`config.mk`:
```
export PLATFORM = asap7
export DESIGN_NAME = dac_serial_rx
export DESIGN_NICKNAME = d
export VERILOG_FILES = /design/src/rtl/dac_serial_rx.sv
export SDC_FILE = /design/constraint.sdc
export NUM_CORES = 1
export LEC_CHECK = 0
export ABC_AREA = 1
export ABC_CLOCK_PERIOD_IN_PS = 721
export CORE_MARGIN = 1.5
export CORE_UTILIZATION = 40
export CORNER = TC
export CTS_CLUSTER_DIAMETER = 10
export DETAILED_ROUTE_END_ITERATION = 10
export DONT_BUFFER_PORTS = 1
export PLACE_DENSITY_LB_ADDON = 0.1
export SETUP_SLACK_MARGIN = 20.0
export SYNTH_ARGS = -nofsm -noshare
export SYNTH_HDL_FRONTEND = slang
export SYNTH_SLANG_ARGS = --single-unit
export TNS_END_PERCENT = 1
```
`constraint.sdc`:
```
# times in ps, capacitances in fF
create_clock -name clk_4M -period 721 [get_ports clk_4M]
set_input_delay 144.2 -clock clk_4M [delete_from_list [all_inputs] [get_ports clk_4M]]
set_output_delay 144.2 -clock clk_4M [all_outputs]
set_load 3 [all_outputs]
```
`src/rtl/dac_serial_rx.sv`:
```
// rtl/dac_serial_rx.sv - serial two-channel DAC code receiver
// Captures 9-bit address/data frames framed by DAC_scen and drives two 8-bit output codes.
module dac_serial_rx #(
  parameter logic [7:0] RESET_CODE = 8'h00,
  parameter bit         LDAC_MODE  = 1'b0
) (
  input  logic       clk_4M,
  input  logic       rst_n,
  input  logic       DAC_scen,
  input  logic       din,
  input  logic       ldac_n,
  output logic [7:0] dac_a_q,
  output logic [7:0] dac_b_q,
  output logic       upd_a,
  output logic       upd_b,
  output logic       frame_err,
  output logic       busy
);

  typedef enum logic [1:0] {WAIT_HI, IDLE, SHIFT} state_t;

  state_t     state_q;
  logic [3:0] cnt_q;
  logic [8:0] shift_q;
  logic [7:0] in_a_q;
  logic [7:0] in_b_q;

  logic commit;
  logic frame_ok;
  logic load_a_d;
  logic load_b_d;

  // The first high sample of DAC_scen after a run of low samples closes the frame.
  assign commit   = (state_q == SHIFT) && DAC_scen;
  assign frame_ok = commit && (cnt_q == 4'd9);
  assign load_a_d = frame_ok && !shift_q[8];
  assign load_b_d = frame_ok && shift_q[8];
  assign busy     = (state_q == SHIFT);

  always_ff @(posedge clk_4M or negedge rst_n) begin
    if (!rst_n) begin
      state_q   <= WAIT_HI;
      cnt_q     <= 4'd0;
      shift_q   <= 9'd0;
      in_a_q    <= RESET_CODE;
      in_b_q    <= RESET_CODE;
      dac_a_q   <= RESET_CODE;
      dac_b_q   <= RESET_CODE;
      upd_a     <= 1'b0;
      upd_b     <= 1'b0;
      frame_err <= 1'b0;
    end else begin
      upd_a     <= load_a_d;
      upd_b     <= load_b_d;
      frame_err <= commit && !frame_ok;

      case (state_q)
        WAIT_HI: begin
          if (DAC_scen) state_q <= IDLE;
        end
        IDLE: begin
          if (!DAC_scen) begin
            state_q <= SHIFT;
            shift_q <= {8'h00, din};
            cnt_q   <= 4'd1;
          end
        end
        SHIFT: begin
          if (!DAC_scen) begin
            shift_q <= {shift_q[7:0], din};
            if (cnt_q != 4'd15) cnt_q <= cnt_q + 4'd1;
          end else begin
            state_q <= IDLE;
            cnt_q   <= 4'd0;
          end
        end
        default: state_q <= WAIT_HI;
      endcase

      if (load_a_d) in_a_q <= shift_q[7:0];
      if (load_b_d) in_b_q <= shift_q[7:0];

      // In LDAC mode the output copies the pre-edge input register, so a
      // simultaneous commit only reaches the output on the next strobe.
      if (LDAC_MODE) begin
        if (!ldac_n) begin
          dac_a_q <= in_a_q;
          dac_b_q <= in_b_q;
        end
      end else begin
        if (load_a_d) dac_a_q <= shift_q[7:0];
        if (load_b_d) dac_b_q <= shift_q[7:0];
      end
    end
  end

endmodule

```
==> results of run 1 <==
## through the flow
step | hold WS (ps) | utilization, % | area [um2]
2_1_floorplan | 60.66 | - | 29.06
3_3_place_gp | 62.95 | 44.49 | 29.77
3_5_place_dp | 63.03 | 44.49 | 29.77
4_1_cts | 60.09 | 45.82 | 30.66
5_1_grt | 58.50 | 45.82 | 30.66
6_report | 59.02 | 45.82 | 30.66
## cells in the final DEF, fill, tap and decap left out, drive strengths merged
| cell type | count |
|---|---|
| NAND2 | 29 |
| OAI21 | 21 |
| OR3 | 2 |
| NOR2 | 14 |
| TIEHI | 34 |
| BUF | 8 |
| AOI21 | 2 |
| AO21 | 2 |
| OA21 | 1 |
| NAND3 | 17 |
| INV | 35 |
| OAI22 | 8 |
| DFFASRHQN | 34 |
| AND2 | 4 |
## per-layer routing
| layer | GRT usage [%] | wire length (um) | up-vias |
|---|---|---|---|
| M6 | 0 | 0 | 0 |
| M7 | 0 | 0 | - |
| M2 | 9.980 | 173 | 880 |
| M5 | 1.188 | 15 | 0 |
| M1 | - | - | 580 |
| M4 | 1.820 | 35 | 15 |
| M3 | 8.174 | 202 | 59 |
## how the worst min path moves through the flow
stage | slack, ps | depth (start not counted) | startpoint | end
2_1_floorplan | 61 | 1 | shift_q[1]$_DFFE_PN0P_ | shift_q[1]$_DFFE_PN0P_
3_3_place_gp | 63 | 1 | shift_q[4]$_DFFE_PN0P_ | shift_q[4]$_DFFE_PN0P_
3_5_place_dp | 63 | 1 | shift_q[0]$_DFFE_PN0P_ | shift_q[0]$_DFFE_PN0P_
4_1_cts | 60 | 1 | shift_q[4]$_DFFE_PN0P_ | shift_q[5]$_DFFE_PN0P_
5_1_grt | 58 | 0 | rst_n | shift_q[4]$_DFFE_PN0P_
6_report | 59 | 1 | shift_q[4]$_DFFE_PN0P_ | shift_q[5]$_DFFE_PN0P_
## power groups by stage
stage,Combinational (mW),Sequential (mW),Clock [mW]
2_1_floorplan,0.0117,0.0398,0
3_3_place_gp,0.0120,0.0401,0
3_5_place_dp,0.0121,0.0402,0
4_1_cts,0.0121,0.0390,0.0401
5_1_grt,0.0127,0.0392,0.0419
6_report,0.0121,0.0390,0.0392
## registers in the layout, summed over array words and instances, names as in the netlist
signal	cells
cnt_q	4
dac_a_q	8
dac_b_q	8
frame_err	1
shift_q	9
state_q	2
upd_a	1
upd_b	1
## cell type report
class	instances	area (um2)	share of cell area [%]
Sequential cell	34	12.89	42.04
Clock buffer	8	0.8894	2.901
Tap cell	60	1.750	5.706
Inverter	35	1.633	5.326
Tie cell	34	1.487	4.850
Multi-Input combinational cell	100	12.01	39.18
## cell families after synthesis
group	share of synthesized area, %
simple gates	28.56
buf+inv	9.662
compound gates	14.94
flops	46.67
other cells	0.1584
==> impl_metrics.toml, run 1 <==
[critical_path]
endpoint = "dac_b_q[6]$_DFFE_PN0P_"
critPathSlowestCell = "DFFASRHQNx1"
path_cells = "INVx2 > NAND3x1 > NAND2x2"
r2r-end = "dac_b_q[6]$_DFFE_PN0P_"
r2r_cells = 3
path_buf_inv = 1
cp_max_fo = 19
path_depth = 3
crit_start = "shift_q[8]$_DFFE_PN0P_"
cp_slowest_stage_delay_ps = 162
crit_arrival_ps = 392
end_kind = "flop"
cp.required_ps = 768
crit_path_start_kind = "flop"
r2r_slack_ps = 376
timing.rr.start = "shift_q[8]$_DFFE_PN0P_"
crit_family = "flip-flops"
worstSetupPathType = "reg2reg"

[route]
wl_per_cell_um = 1.572
num_vias = 1534
drt_wl_total_um = 426
drt_iter0_drc = 11
drcViolationCount = 0
first_pass_iters = 2
ant_nets = 0
avgViaCountPerCell = 5.661

[die]
fp.dieW_um = 11.31
initial_core_util_pct = 41.26
num_rows = 30
dieArea_um2 = 127.9
core_region_area_um2 = 66.92
die_y_um = 11.31
ios = 25

[place]
dp_cells = 263
gp_congestion = 0.5047
dpl_worst_slack_ps = 382.2
port_buffers = 0
dp_hpwl_um = 316.7

[timing]
clock-skew-final_ps = 4.748
rsz0062_at_grt = "no"
final-setup-viol-count = 0
tightest_slew_ps = 237.6
hold_viol_final = 0
maxSlewHeadroom_pct = 25.75
min_period_ps = 344.8
slew_violations = 0
timing.final.crit_share_pct = 47.82
setup_tns_ps = 0
max_freq_ghz = 2.900
layout_setup_ws_ps = 376.2

[synthesis]
synth_area_leader_cell = "DFFASRHQNx1"
synth_top_area_share_pct = 46.67
ys_ff_latch = 34
synth_area_leaders = "DFFASRHQNx1 (47%), NAND3x1 (9.9%), OAI21x1 (8.9%)"
ys_seq_area_share_pct = 46.67
ys_types = 23
syn_inst = 177
synth_area_per_cell_um2 = 0.1560
ys_warn_count = 1
postSynth.asyncResetShare_pct = 100.0
synthFlopType = "DFFASRHQNx1"
synth_most_common_cell = "DFFASRHQNx1"
syn_area_um2 = 27.62
synthTopCellsByCount = "DFFASRHQNx1 (34), INVx1 (31), OAI21x1 (21), NAND2x1 (18), NAND3x1 (17)"

[clocking]
cts-root-buf = "BUFx2"
clkTransAtPathRegs_ps = 32
clock_sinks = 34
hold_buffers = 0
cts-buffers-inserted = 5
cts_resized = 0
htree_levels = 2
insertion_delay_ps = 51
clk_path_buf_depth = 2
cts_tree = "done"
postCtsSetupBuffers = 0

[worst_hold_path]
hp-class = "reg2reg"

[global_routing]
grt_pass1_vias = 1411
grt_pass1_wl_um = 692
grt-ovfl-total = 0
grt_max_degree = 35
grtUsageTotal_pct = 4.314

[finish]
fillCellCount = 350
layout.cells.non_filler = 271
drive_gt1_share_pct = 15.17
syn2layout_area_growth_pct = 11.03
nets = 215
antenna_cells = 0

[power_and_ir_drop]
power.total_mw = 0.09023
switching_power_mw = 0.03033
clockPowerShare_pct = 43.4
p_leak_nw = 18.08
internal_power_mw = 0.05989
p_per_area_mw_per_mm2 = 2943
p_comb_share_pct = 13.4
p_sw_share_pct = 33.61
seqPwrFrac_pct = 43.2
peakVddDrop_mv = 0.6664

[outcome]
status = "finished, final reports clean"

[run]
drv_cap = 0
Power figures use the tool's default switching activity.
==> inputs of run 2 (changes only) <==
ABC_CLOCK_PERIOD_IN_PS = 325   (was 721)
clock period = 325 ps   (was 721 ps; I/O delays follow)
==> impl_metrics.toml, run 2 (synthesized netlist as in run 1, its figures left out) <==
[place]
gp_congestion = 0.5090
dp_hpwl_um = 327
port_buffers = 0

[finish]
multiInputGateArea_um2 = 12.01
fillCellCount = 352
nets = 219
reg.largest.list = "shift_q: 9 flops, dac_a_q: 8 flops, dac_b_q: 8 flops"
antenna_cells = 0
largest_register = "shift_q"
final_cell_mix = "DFFASRHQNx1 (34), TIEHIx1 (34), INVx1 (31), OAI21x1 (21), NAND2x1 (18)"
syn2layout_area_growth_pct = 10.87
drive_gt1_share_pct = 16.36
largest_reg_flops = 9
seqCellArea_um2 = 12.89
fin_util_pct = 45.75

[critical_path]
r2r-end = "dac_b_q[7]$_DFFE_PN0P_"
crit_path_start_kind = "flop"
cp_slowest_stage_delay_ps = 88
worstSetupPathType = "reg2reg"
r2r_slack_ps = 63
end_kind = "flop"
crit_arrival_ps = 295
cp_common_cell = "NAND2x2"
r2r_cells = 6
timing.rr.start = "state_q[1]$_DFFE_PN0P_"
cp_max_fo = 18
critPathSlowestCell = "DFFASRHQNx1"
path_cells = "INVx4 > NAND2x2 > NOR2x2 > NAND2x2 > OAI21x1 > NAND2x2"
cp.required_ps = 359

[die]
num_rows = 30
initial_core_util_pct = 41.26
core_region_area_um2 = 66.92
dieArea_um2 = 127.9
die_y_um = 11.31
fp.dieW_um = 11.31
ios = 25

[timing]
maxSlewHeadroom_pct = 54.15
timing.final.crit_share_pct = 80.49
hold_viol_final = 0
tightest_slew_ps = 146.7
max_freq_ghz = 3.823
finalHoldWorstSlack_ps = 9.662
setup_tns_ps = 0
final-setup-viol-count = 0
clock-skew-final_ps = 4.419
rsz0062_at_grt = "no"
slew_violations = 0
min_period_ps = 261.6

[route]
avgViaCountPerCell = 5.577
drcViolationCount = 0
first_pass_iters = 2
drt_iter0_drc = 43
wl_per_cell_um = 1.569
num_vias = 1528
drt_wl_total_um = 430
ant_nets = 0

[power_and_ir_drop]
p_leak_nw = 18.09
p_per_area_mw_per_mm2 = 5789
peakVddDrop_mv = 1.341

[worst_hold_path]
hp-class = "in2reg"
hold_end = "state_q[0]$_DFFE_PN0P_"
hold_start = "DAC_scen"
min_path_cells = 1

[global_routing]
grt-ovfl-total = 0
grt_pass1_vias = 1456
grtUsageTotal_pct = 4.394
grt_pass1_wl_um = 709
grt_max_degree = 35

[clocking]
htree_levels = 2
clock_sinks = 34
insertion_delay_ps = 50
cts_tree = "done"
clkTransAtPathRegs_ps = 28
clk_path_buf_depth = 2
cts-root-buf = "BUFx2"
cts-buffers-inserted = 5

[run]
drv_cap = 0

[outcome]
status = "finished, final reports clean"
==> run 2: worst max-delay path, delay by kind of cell (launching register included) <==
| kind | cells | cell delay (ps) |
|---|---|---|
| simple gates | 4 | 104 |
| flops | 1 | 88 |
| compound gates | 1 | 26 |
| buf+inv | 1 | 19 |
==> run 2: per-layer routing <==
layer | vias to the layer above | global-route usage [%] | wire length [um]
M7 | - | 0 | 0
M4 | 17 | 1.980 | 33
M1 | 587 | - | -
M3 | 60 | 8.468 | 200
M2 | 864 | 9.933 | 180
M5 | 0 | 1.155 | 15
M6 | 0 | 0 | 0
==> run 2: power breakdown <==
| group | switching [mW] | leakage (nW) | internal [mW] |
|---|---|---|---|
| Clock | 0.0388 | 0.477 | 0.0218 |
| Sequential | 0.00797 | 4.93 | 0.0785 |
| Combinational | 0.0214 | 12.7 | 0.00878 |
==> run 2: final cells by class <==
class	instances	share of cell area [%]
Clock buffer	7	1.667
Inverter	35	5.333
Multi-Input combinational cell	100	39.24
Sequential cell	34	42.10
Tap cell	60	5.714
Tie cell	34	4.857
Timing Repair Buffer	4	1.095
==> run 2: per-stage QoR <==
step / setup slack, ps / power (mW) / cells / area (um2)
2_1_floorplan: 83.04 / 0.1143 / 210 / 29.06
3_3_place_gp: 67.27 / 0.1164 / 266 / 30.03
3_5_place_dp: 62.49 / 0.1168 / 266 / 30.03
4_1_cts: 61.75 / 0.1785 / 274 / 30.62
5_1_grt: 52.27 / 0.1846 / 274 / 30.62
6_report: 63.41 / 0.1773 / 274 / 30.62
==> run 2: repair_timing <==
action,CTS,global route
setup buffers,0,0
hold buffers,1,0
setup endpoints to repair,0,0
endpoints found under the hold margin,34,0
resized for setup,0,0
==> run 2: how the worst max path moves through the flow <==
stage,startpoint,endpoint,slack [ps],depth (start not counted)
2_1_floorplan,state_q[1]$_DFFE_PN0P_,dac_a_q[0]$_DFFE_PN0P_,83,7
3_3_place_gp,state_q[1]$_DFFE_PN0P_,dac_b_q[7]$_DFFE_PN0P_,67,6
3_5_place_dp,state_q[1]$_DFFE_PN0P_,dac_b_q[7]$_DFFE_PN0P_,62,6
4_1_cts,state_q[1]$_DFFE_PN0P_,dac_b_q[7]$_DFFE_PN0P_,62,6
5_1_grt,state_q[1]$_DFFE_PN0P_,dac_b_q[7]$_DFFE_PN0P_,52,6
6_report,state_q[1]$_DFFE_PN0P_,dac_b_q[7]$_DFFE_PN0P_,63,6
